**src/rtl/alu_writeback_stage_pkg.sv**
```systemverilog
// Shared definitions for the ALU writeback stage: flag positions, branch codes, buffer states.
// Latency: n/a (declarations only).
// Backpressure: n/a.
package alu_writeback_stage_pkg;

    // Bit positions inside the 4-bit {S,Z,C,V} flag vector.
    localparam int FLAG_S = 3;
    localparam int FLAG_Z = 2;
    localparam int FLAG_C = 1;
    localparam int FLAG_V = 0;

    // Branch condition encodings; 100..110 are reserved and never taken.
    localparam logic [2:0] BR_BE     = 3'b000;
    localparam logic [2:0] BR_BLT    = 3'b001;
    localparam logic [2:0] BR_BLE    = 3'b010;
    localparam logic [2:0] BR_BNE    = 3'b011;
    localparam logic [2:0] BR_ALWAYS = 3'b111;

    // Occupancy of the 2-entry skid buffer.
    typedef enum logic [1:0] {
        BUF_EMPTY = 2'd0,
        BUF_ONE   = 2'd1,
        BUF_TWO   = 2'd2
    } buf_state_t;

endpackage

```
**src/rtl/branch_cond_eval.sv**
```systemverilog
// Branch decision from a {S,Z,C,V} flag vector and a 3-bit condition code.
// Latency: purely combinational.
// Backpressure: none.
module branch_cond_eval
    import alu_writeback_stage_pkg::*;
(
    input  logic [3:0] flags,
    input  logic [2:0] br_cond,
    output logic       taken
);

    logic s_xor_v;
    logic unused_carry;

    assign s_xor_v      = flags[FLAG_S] ^ flags[FLAG_V];
    // No supported condition looks at carry.
    assign unused_carry = flags[FLAG_C];

    // Decode the condition; reserved codes fall through to not-taken.
    always_comb begin
        taken = 1'b0;
        case (br_cond)
            BR_BE:     taken = flags[FLAG_Z];
            BR_BLT:    taken = s_xor_v;
            BR_BLE:    taken = flags[FLAG_Z] | s_xor_v;
            BR_BNE:    taken = ~flags[FLAG_Z];
            BR_ALWAYS: taken = 1'b1;
            default:   taken = 1'b0;
        endcase
    end

endmodule

```
**src/rtl/alu_writeback_stage.sv**
```systemverilog
// ALU result capture into a 2-entry skid buffer feeding register writeback; owns CCR and branch eval.
// Latency: 1 cycle accept-to-out_valid; ccr visible 1 cycle after accept (FLAG_BYPASS_EN forwards in_flags to br_taken).
// Backpressure: in_ready = buffer not full (registered state only); head held stable while out_ready is low.
module alu_writeback_stage
    import alu_writeback_stage_pkg::*;
#(
    parameter int DATA_W = 16,
    parameter int RD_W   = 3
) (
    input  logic              clk,
    input  logic              rst_n,
    input  logic              in_valid,
    output logic              in_ready,
    input  logic [DATA_W-1:0] in_result,
    input  logic [3:0]        in_flags,
    input  logic [RD_W-1:0]   in_rd,
    input  logic              in_we,
    input  logic              in_flag_we,
    output logic              out_valid,
    input  logic              out_ready,
    output logic [DATA_W-1:0] out_result,
    output logic [RD_W-1:0]   out_rd,
    output logic              out_we,
    input  logic              flush,
    output logic [3:0]        ccr,
    input  logic [2:0]        br_cond,
    output logic              br_taken
);

    typedef struct packed {
        logic [DATA_W-1:0] result;
        logic [RD_W-1:0]   rd;
        logic              we;
    } entry_t;

    buf_state_t state, state_nxt;
    entry_t     head, tail, in_entry;
    logic       accept, pop;
    logic       load_head, load_tail, shift_tail;
    logic [3:0] br_flags;

    assign in_ready  = (state != BUF_TWO);
    assign out_valid = (state != BUF_EMPTY);
    assign accept    = in_valid & in_ready;
    assign pop       = out_valid & out_ready;
    assign in_entry  = '{result: in_result, rd: in_rd, we: in_we};

    assign out_result = head.result;
    assign out_rd     = head.rd;
    assign out_we     = head.we;

    // Buffer occupancy register.
    always_ff @(posedge clk or negedge rst_n) begin
        if (!rst_n) state <= BUF_EMPTY;
        else        state <= state_nxt;
    end

    // Next occupancy and which slot moves; flush overrides everything including a same-cycle accept.
    always_comb begin
        state_nxt  = state;
        load_head  = 1'b0;
        load_tail  = 1'b0;
        shift_tail = 1'b0;
        case (state)
            BUF_EMPTY: begin
                if (accept) begin
                    state_nxt = BUF_ONE;
                    load_head = 1'b1;
                end
            end
            BUF_ONE: begin
                if (accept && pop) begin
                    load_head = 1'b1;
                end else if (accept) begin
                    state_nxt = BUF_TWO;
                    load_tail = 1'b1;
                end else if (pop) begin
                    state_nxt = BUF_EMPTY;
                end
            end
            BUF_TWO: begin
                if (pop) begin
                    state_nxt  = BUF_ONE;
                    shift_tail = 1'b1;
                end
            end
            default: state_nxt = BUF_EMPTY;
        endcase
        if (flush) begin
            state_nxt  = BUF_EMPTY;
            load_head  = 1'b0;
            load_tail  = 1'b0;
            shift_tail = 1'b0;
        end
    end

    // Entry storage: head is written only on fill-from-empty, replace-on-pop or tail promotion.
    always_ff @(posedge clk or negedge rst_n) begin
        if (!rst_n) begin
            head <= '0;
            tail <= '0;
        end else begin
            if (load_head)       head <= in_entry;
            else if (shift_tail) head <= tail;
            if (load_tail)       tail <= in_entry;
        end
    end

    // CCR commits at accept regardless of flush: flags belong to an executed instruction.
    always_ff @(posedge clk or negedge rst_n) begin
        if (!rst_n)                   ccr <= 4'b0000;
        else if (accept && in_flag_we) ccr <= in_flags;
    end

`ifdef FLAG_BYPASS_EN
    // Forward flags being committed this cycle so a following branch needs no bubble.
    assign br_flags = (accept && in_flag_we) ? in_flags : ccr;
`else
    assign br_flags = ccr;
`endif

    branch_cond_eval u_branch_cond_eval (
        .flags   (br_flags),
        .br_cond (br_cond),
        .taken   (br_taken)
    );

endmodule

```
**config.mk**
```make
export PLATFORM = ihp-sg13g2
export DESIGN_NAME = alu_writeback_stage
export DESIGN_NICKNAME = d
export VERILOG_FILES = /design/src/rtl/alu_writeback_stage_pkg.sv /design/src/rtl/branch_cond_eval.sv /design/src/rtl/alu_writeback_stage.sv
export SDC_FILE = /design/constraint.sdc
export NUM_CORES = 1
export LEC_CHECK = 0
export ABC_CLOCK_PERIOD_IN_PS = 1100
export BUFFER_PORTS_ARGS = -buffer_cell sg13g2_buf_2
export CORE_ASPECT_RATIO = 1.2
export CORE_MARGIN = 30
export CORE_UTILIZATION = 52
export DETAILED_ROUTE_END_ITERATION = 8
export GPL_TIMING_DRIVEN = 0
export PLACE_DENSITY = 0.81
export SYNTH_ARGS = -nofsm -noshare
export SYNTH_HDL_FRONTEND = slang
export SYNTH_SLANG_ARGS = --single-unit
```
**constraint.sdc**
```tcl
create_clock -name clk -period 1.1 [get_ports clk]
set_input_delay 0.22 -clock clk [delete_from_list [all_inputs] [get_ports clk]]
set_output_delay 0.22 -clock clk [all_outputs]
set_load 0.02 [all_outputs]
```
==> results of run 1 <==
[per-layer routing]
layer | vias up | global-route usage, % | wire (um)
Metal1 | 817 | - | -
Metal2 | 727 | 14.2 | 4320
Metal3 | 37 | 7.75 | 3320
Metal4 | 0 | 0.151 | 375
Metal5 | - | 0 | 0
[kinds of logic after synthesis]
family	synth area share, %
AOI/OAI and AO/OA	12.0
xor gates and xnor gates	0.396
buffers and inverters	4.50
DFF	61.5
muxes	12.4
and+or+nand+nor	9.25
[power by group]
group          internal, mW  switching [mW]  total [mW]
sequential             2.69           0.108        2.80
combinational         0.292           0.296       0.588
clock                 0.306           0.348       0.654
total                  3.29           0.752        4.04
[flip-flops by register name, indices dropped and copies added (netlist names)]
signal and flops:
ccr 4, out_rd 3, out_result 16, out_we 1, state 2, tail 20
[per-stage QoR]
| step | worst slack (ns) | hold slack [ns] | utilization, % |
|---|---|---|---|
| CTS | -0.102 | 0.141 | 65.7 |
| finish | -0.0825 | 0.154 | 66.2 |
| detailed placement | -0.190 | 0.289 | 62.7 |
| floorplan | 0.112 | 0.276 | - |
| global placement | 0.0297 | 0.286 | 60.7 |
| global route | -0.150 | 0.133 | 66.2 |
[placed cells by master, fill, tap and decap left out, drive strengths merged]
cell type and count:
a21oi 2, a221oi 1, a22oi 20, and3 1, buf 102, dfrbpq 46
inv 4, mux2 25, nand2b 23, nand3 1, nand3b 1, nor2 4
nor2b 2, nor3 2, o21ai 21, or2 2, xor2 1
[synthesized netlist by cell type]
| cell type | n | share of area [%] |
|---|---|---|
| nor2b_2 | 1 | 0.35 |
| buf_1 | 3 | 0.59 |
| nor3_1 | 1 | 0.25 |
| or2_2 | 1 | 0.30 |
| or2_1 | 1 | 0.25 |
| nand2b_1 | 23 | 5.7 |
| inv_2 | 1 | 0.20 |
| nor3_2 | 1 | 0.45 |
| and3_1 | 1 | 0.35 |
| nand3b_1 | 1 | 0.35 |
| xor2_1 | 1 | 0.40 |
| mux2_1 | 25 | 12 |
| nor2_1 | 4 | 0.79 |
| dfrbpq_1 | 46 | 61 |
| inv_1 | 1 | 0.15 |
| a22oi_1 | 20 | 5.9 |
| a221oi_1 | 1 | 0.40 |
| buf_8 | 4 | 2.6 |
| buf_2 | 4 | 0.99 |
| nand3_1 | 1 | 0.25 |
| nor2b_1 | 1 | 0.25 |
| a21oi_1 | 2 | 0.49 |
| o21ai_1 | 21 | 5.2 |
[layout make-up]
| type | count | area [um2] | area share (%) |
|---|---|---|---|
| buffer | 11 | 152 | 3.32 |
| sequential | 46 | 2260 | 49.3 |
| timing repair buffer | 82 | 764 | 16.7 |
| multi-input combinational | 106 | 1260 | 27.4 |
| clock inverter | 2 | 10.9 | 0.237 |
| clock buffer | 9 | 131 | 2.85 |
| inverter | 2 | 12.7 | 0.277 |
[timing repair]
item,in CTS,in global routing
pin swaps,3,3
resized for setup,11,8
setup endpoints to repair,33,33
setup buffers,3,1
[path summary, 6_finish.rpt]
check	slack (ns)	cells after the start	startpoint	end
max reg2reg	0.04	8	state[1]	out_result[8]
max	-0.08	5	ccr[3]	br_taken
min	0.15	2	flush	state[0]
min in group asynchronous	0.32	2	rst_n	tail[10]
max in group asynchronous	0.49	3	rst_n	out_result[3]
min reg2reg	0.30	2	out_result[1]	out_result[1]
==> metrics.txt, run 1 <==
Final TNS setup=-0.0825 ns; final count of negative-setup-slack endpoints=1; Worst EP required=roughly 0.88 ns; fill count=between 300 and 400; Antenna Nets Post-Route=0; leakage power=between 150 and 200 nW; MaxCap Viol Count=0; CP arrival=0.96 ns; clk buf depth=2; f_max=0.846 GHz; Die ar.=~21000 um2; status=finished, violations left; violations in the final reports=setup timing; total gr overflow=0; cells along the critical path=xor2_1, a21oi_1, mux2_1, o21ai_1, buf_2; gpl congestion=a little under 0.6; core area=a little under 7000 um2; max-fanout violation count=0; overall power=between 4 and 5 mW; share of layout cells above drive strength 1=36.8%; Final nets=approximately 290; Routed WL per cell=roughly 31 um; pin count of the biggest net entering global routing=9; vias after detailed routing=1581; worst skew pair latency=about 0.23 ns; Hold WC Path Type=input pin to flip-flop; Final Max Slew Viols=0; DRC=0; hpwl dp=approximately 6300 um; clock sink count=46; CTS H-tree lvls=3; Max-slew headroom=between 90% and 100%; row cnt=24; Hold Buf Count CTS=0; post-synthesis cell area=between 3000 and 4000 um2; initial antenna violation count=0; die width=137 um; crit end category=primary output; port buffer count=a little under 60; die extent in y=approximately 150 um; Yosys cell types=23; Max stage delay cell, worst path=dfrbpq_2; Synth Register Bits=46; first-pass GRT wire length=11800 um; Pwr per Cell Area=between 800 and 900 nW/um2; peak supply drop=approximately 6.5 mV; synth warn=1; Area growth, synth to finish=25.0%; 1st-pass router iterations=4; number of global-route vias before repair=1708; Critical Path Source Type=flip-flop; Crit Path Class=flip-flop to primary output; GRT Total Usage=roughly 5.4%; worst-margin pin slew=0.231 ns; fin crit share=107%; Cell Count Post-Placement=243; I/O pin count=60; CTS tree=done; CP bufs+invs=1; Cell Area, Placed=around 4300 um2; CP max FO=2; Cells after Synth=165; Setup WS post-layout=-0.0825 ns; final setup skew=between 0.005 and 0.006 ns; Critical Path Max Stage Delay=approximately 0.19 ns; Initial Util=between 50% and 60%; RSZ-0062 raised after global routing=true; Fin. Hold Viols=0; Reg clk slew, reported paths=roughly 0.040 ns; design area=roughly 4600 um2; Root Buffer=buf_4; Well Taps=0; final cell count without fillers=approximately 260; syn avg cell area=approximately 22 um2; drt via density=approximately 6; Num CTS Buffers=9; 1st-iter DRT viols=~100; Syn Nets=around 200; Crit path max-delay family=flip-flops; ant diodes=0; Tmin final=about 1.2 ns; sequential area share after synthesis=between 60 and 70%; final wirelength=8020 um
(Power assumes the default switching activity.)
==> run 2: changes to the inputs <==
MAX_ROUTING_LAYER = Metal4   (was default)
==> run 2 against run 1 <==
The run still ends with setup timing unresolved. Sequential cell count is the same. Routed wire length grew 0.12%. Die area is the same. Register-to-register slack is essentially flat. First-iteration DRC count grew 6.8%. Maximum frequency shrank 0.25%. Via count is essentially flat. Highest routed layer unchanged. Final cell count is the same. Combinational power is essentially flat. Total power is essentially flat.
==> metrics.txt, run 2 (synthesis gave the netlist of run 1 again) <==
Metal3 Use GR=under 10%; overall power=4.04 mW; row cnt=24; max reg flops=20; 1st-iter DRT viols=110; vias after detailed routing=1580; Critical Path Max Stage Delay=0.19 ns; Max stage delay cell, worst path=dfrbpq_2; Hold WC Path Type=input pin to flip-flop; ant diodes=0; worst r2r path cells=8; fin crit share=108%; sequential group share of total power=between 60% and 70%; Metal2 Track Usage GR=between 10% and 20%; crit end category=primary output; f_max=between 0.8 and 0.9 GHz; Reg clk slew, reported paths=roughly 0.05 ns; fill count=340; final count of negative-setup-slack endpoints=1; Max-slew headroom=just over 90%; Crit path max-delay family=flip-flops; Final TNS setup=-0.0855 ns; Worst EP required=0.88 ns; routing usage on Metal4=less than 1%; CP Depth=5; wl on Metal2=4500 um; CP bufs+invs=1; Antenna Nets Post-Route=0; Well Taps=0; port buffer count=59; combinational share of power=14.6%; CTS H-tree lvls=3; cells along the critical path=xor2_1, a21oi_1, mux2_1, o21ai_1, buf_2; DRC=0; hpwl dp=around 6300 um; final setup skew=between 0.004 and 0.005 ns; CP max FO=2; Initial Util=a little over half; CTS tree=done; worst-margin pin slew=about 0.23 ns; max-fanout violation count=0; I/O pin count=60; Routed WL per cell=between 30 and 40 um; Crit Path Class=flip-flop to primary output; MaxCap Viol Count=0; P_sw=about 760 uW; commonest non-fill, non-tap cell in the layout=buf_2; number of global-route vias before repair=between 1.5k and 2k; Area growth, synth to finish=24.9%; leakage power=177 nW; peak supply drop=between 6 and 7 mV; final wirelength=around 8000 um; global routing's busiest layer=Metal2; Tmin final=roughly 1.2 ns; Final nets=roughly 290; Metal4 Wirelength=217 um; pin count of the biggest net entering global routing=9; RSZ-0062 raised after global routing=true; total gr overflow=0; clock sink count=46; CP arrival=0.97 ns; clk buf depth=2; Pwr per Cell Area=roughly 900 nW/um2; GRT Total Usage=between 7 and 8%; die width=137 um; Fin. Hold Viols=0; Cell Int Power=3.29 mW; Clock power frac=between 15 and 20%; initial antenna violation count=0; die extent in y=between 150 and 200 um; 1st-pass router iterations=4; share of layout cells above drive strength 1=a little under two fifths; Hold Buf Count CTS=0; final cell count without fillers=roughly 260; Cell Count Post-Placement=~240; core area=around 7000 um2; Net Sw Frac=18.7%; status=finished, violations left; Num CTS Buffers=9; Final Max Slew Viols=0; Setup WS post-layout=-0.0855 ns; Metal3 Routed Length=about 3300 um; violations in the final reports=setup timing; worst skew pair latency=roughly 0.23 ns; first-pass GRT wire length=about 12000 um; Root Buffer=buf_4; most frequent cells in the layout=buf_2, dfrbpq_1, mux2_1; drt via density=6.12; Critical Path Source Type=flip-flop; Die ar.=20800 um2; WHS Path Cells=2; gpl congestion=roughly 0.7; Largest Register=tail
run 2: changes by cell type in the layout (fill, tap and decap cells not counted):
cell,delta
buf_4,-1
buf_2,+1
run 2: repair_timing:
action | CTS | global route
setup endpoints to repair | 33 | 33
setup buffers | 3 | 1
pin swaps | 3 | 3
gates resized for setup | 11 | 7
run 2: per-layer routing:
metal	part of all wire [%]	vias up
Metal5	0	-
Metal4	2.7	0
Metal3	41	41
Metal2	56	721
Metal1	-	818
run 2: cell type report:
cell class | count | area, um2 | share of cell area, %
Buffer | 11 | 152 | 3.33
Inverter | 2 | 12.7 | 0.277
Clock buffer | 9 | 131 | 2.85
Timing Repair Buffer | 82 | 758 | 16.6
Sequential cell | 46 | 2260 | 49.3
Clock inverter | 2 | 10.9 | 0.238
Multi-Input combinational cell | 106 | 1260 | 27.4
run 2: metrics by stage:
step	cell area (um2)	hold slack, ns	utilization [%]	worst slack, ns
3_3_place_gp	4200	0.286	60.7	0.0297
5_1_grt	4580	0.133	66.1	-0.150
6_report	4580	0.150	66.1	-0.0855
4_1_cts	4550	0.141	65.7	-0.102
2_1_floorplan	3670	0.276	-	0.112
3_5_place_dp	4340	0.289	62.7	-0.190
run 2: path summary, 6_finish.rpt:
path | from | end | slack, ns
hold reg to reg | out_result[1] | out_result[1] | 0.30
max in group asynchronous | rst_n | out_rd[0] | 0.49
setup / recovery | ccr[3] | br_taken | -0.09
hold / removal | flush | state[0] | 0.15
setup reg to reg | state[1] | out_result[8] | 0.04
min in group asynchronous | rst_n | tail[10] | 0.32
run 2: power by group through the flow:
stage	sequential [mW]	combinational [mW]	clock, mW
finish	2.80	0.589	0.657
CTS	2.80	0.596	0.674
global route	2.82	0.644	0.730
detailed placement	2.82	0.579	0
floorplan	2.88	0.242	0
global placement	2.81	0.553	0
==> run 3: changes to the inputs <==
REMOVE_ABC_BUFFERS = 1   (was default)
==> run 3 against run 2 <==
The flow still finishes with violations (setup timing). Hold slack lost 0.0037 ns. Sequential power is essentially flat. Worst setup slack hardly changed. Routed wire length decreased by 5.6%. Largest power group unchanged.
==> metrics.txt, run 3 (synthesis gave the netlist of run 1 again) <==
most frequent cells in the layout=buf_2, dfrbpq_1, mux2_1; die extent in y=152 um; Net Sw Frac=a little under a fifth; number of global-route vias before repair=1624; CTS H-tree lvls=3; clock sink count=46; Hold WS=~0.15 ns; Cell Area, Placed=between 4000 and 5000 um2; core area=about 7000 um2; initial antenna violation count=0; design area=4500 um2; Num CTS Buffers=9; I/O pin count=60; Final nets=286; Die ar.=about 21000 um2; f_max=0.843 GHz; CP arrival=about 0.97 ns; Critical Path Source Type=flip-flop; first-pass GRT wire length=roughly 11000 um; max reg flops=20; Pwr per Cell Area=894 nW/um2; P_sw=~740 uW; violations in the final reports=setup timing; hpwl dp=around 6000 um; Routed WL per cell=roughly 30 um; utilization after layout=65.0%; CP max FO=2; Setup WS post-layout=-0.0859 ns; gpl congestion=roughly 0.71; crit end category=primary output; Max-slew headroom=~91%; worst-margin pin slew=roughly 0.23 ns; ant diodes=0; Antenna Nets Post-Route=0; share of layout cells above drive strength 1=between 30% and 40%; pin count of the biggest net entering global routing=9; peak supply drop=between 8 and 9 mV; Hold WC Path Type=input pin to flip-flop; combinational share of power=between 10 and 15%; die width=137 um; Tmin final=1.19 ns; Area growth, synth to finish=22.7%; 1st-pass router iterations=4; final setup skew=~0.0047 ns; Well Taps=0; Crit Path Class=flip-flop to primary output; status=finished, violations left; Fin. Hold Viols=0; Largest Register=tail; final count of negative-setup-slack endpoints=1; drt via density=~6; row cnt=24; vias after detailed routing=about 1.5k; leakage power=around 180 nW; final wirelength=about 7600 um; port buffer count=59; Root Buffer=buf_4; Final Max Slew Viols=0; commonest non-fill, non-tap cell in the layout=buf_2; DRC=0; total gr overflow=0; sequential group share of total power=between 60% and 70%; fin crit share=108%; MaxCap Viol Count=0; 1st-iter DRT viols=77; max-fanout violation count=0; Worst EP required=a little under 0.9 ns; Cell Int Power=3.29 mW; Initial Util=between 50 and 60%; Clock power frac=between 10% and 20%; RSZ-0062 raised after global routing=true; CTS tree=done; Hold Buf Count CTS=0; Reg clk slew, reported paths=about 0.040 ns; clk buf depth=2; GRT Total Usage=a little under 7%; worst skew pair latency=about 0.23 ns
[run 3: worst max-delay path, stage by stage, from the launching register on]
cell and delay, ns:
dfrbpq_2 0.19, xor2_1 0.13, a21oi_1 0.08, mux2_1 0.12
o21ai_1 0.09, buf_2 0.12
[run 3: layout make-up]
class	instances	area, um2
clock buffer	9	131
clock inverter	2	10.9
fill	351	2430
inverter	2	12.7
multi-input combinational	106	1260
sequential	46	2260
timing repair buffer	88	822
[run 3: per-stage QoR]
stage | worst slack [ns] | setup TNS, ns | power (mW) | std cells
finish | -0.0859 | -0.0859 | 4.02 | 253
global route | -0.167 | -0.248 | 4.17 | 253
CTS | -0.104 | -0.328 | 4.05 | 251
detailed placement | -0.268 | -4.42 | 3.39 | 237
global placement | -1.55 | -45.17 | 3.36 | 213
floorplan | -0.832 | -21.96 | 3.12 | 154
[run 3: per-layer routing]
layer   track usage (%)  up-vias  wire, um
Metal2             12.6      690      4050
Metal5                -        -         0
Metal1                -      801         -
Metal3             7.87       28      3370
Metal4                0        0       161
[run 3: worst paths after layout]
path,slack (ns),start,depth (start not counted),endpoint
min in group asynchronous,0.38,rst_n,2,tail[11]
max in group asynchronous,0.44,rst_n,3,ccr[2]
worst max-delay path,-0.09,ccr[0],5,br_taken
worst min register to register,0.30,out_rd[1],2,out_rd[1]
worst min-delay path,0.15,flush,2,state[0]
worst max register to register,0.03,state[1],8,out_result[12]
[run 3: power groups by stage]
| stage | Clock (mW) | Combinational [mW] | Sequential, mW |
|---|---|---|---|
| 2_1_floorplan | 0 | 0.238 | 2.88 |
| 3_5_place_dp | 0 | 0.566 | 2.82 |
| 6_report | 0.653 | 0.570 | 2.80 |
| 4_1_cts | 0.669 | 0.577 | 2.80 |
| 5_1_grt | 0.719 | 0.629 | 2.82 |
| 3_3_place_gp | 0 | 0.545 | 2.81 |
[run 3: timing repair]
| item | in CTS | in global routing |
|---|---|---|
| setup endpoints to repair | 23 | 23 |
| setup buffers | 4 | 2 |
| pin swaps | 2 | 2 |
| gates resized for setup | 16 | 12 |
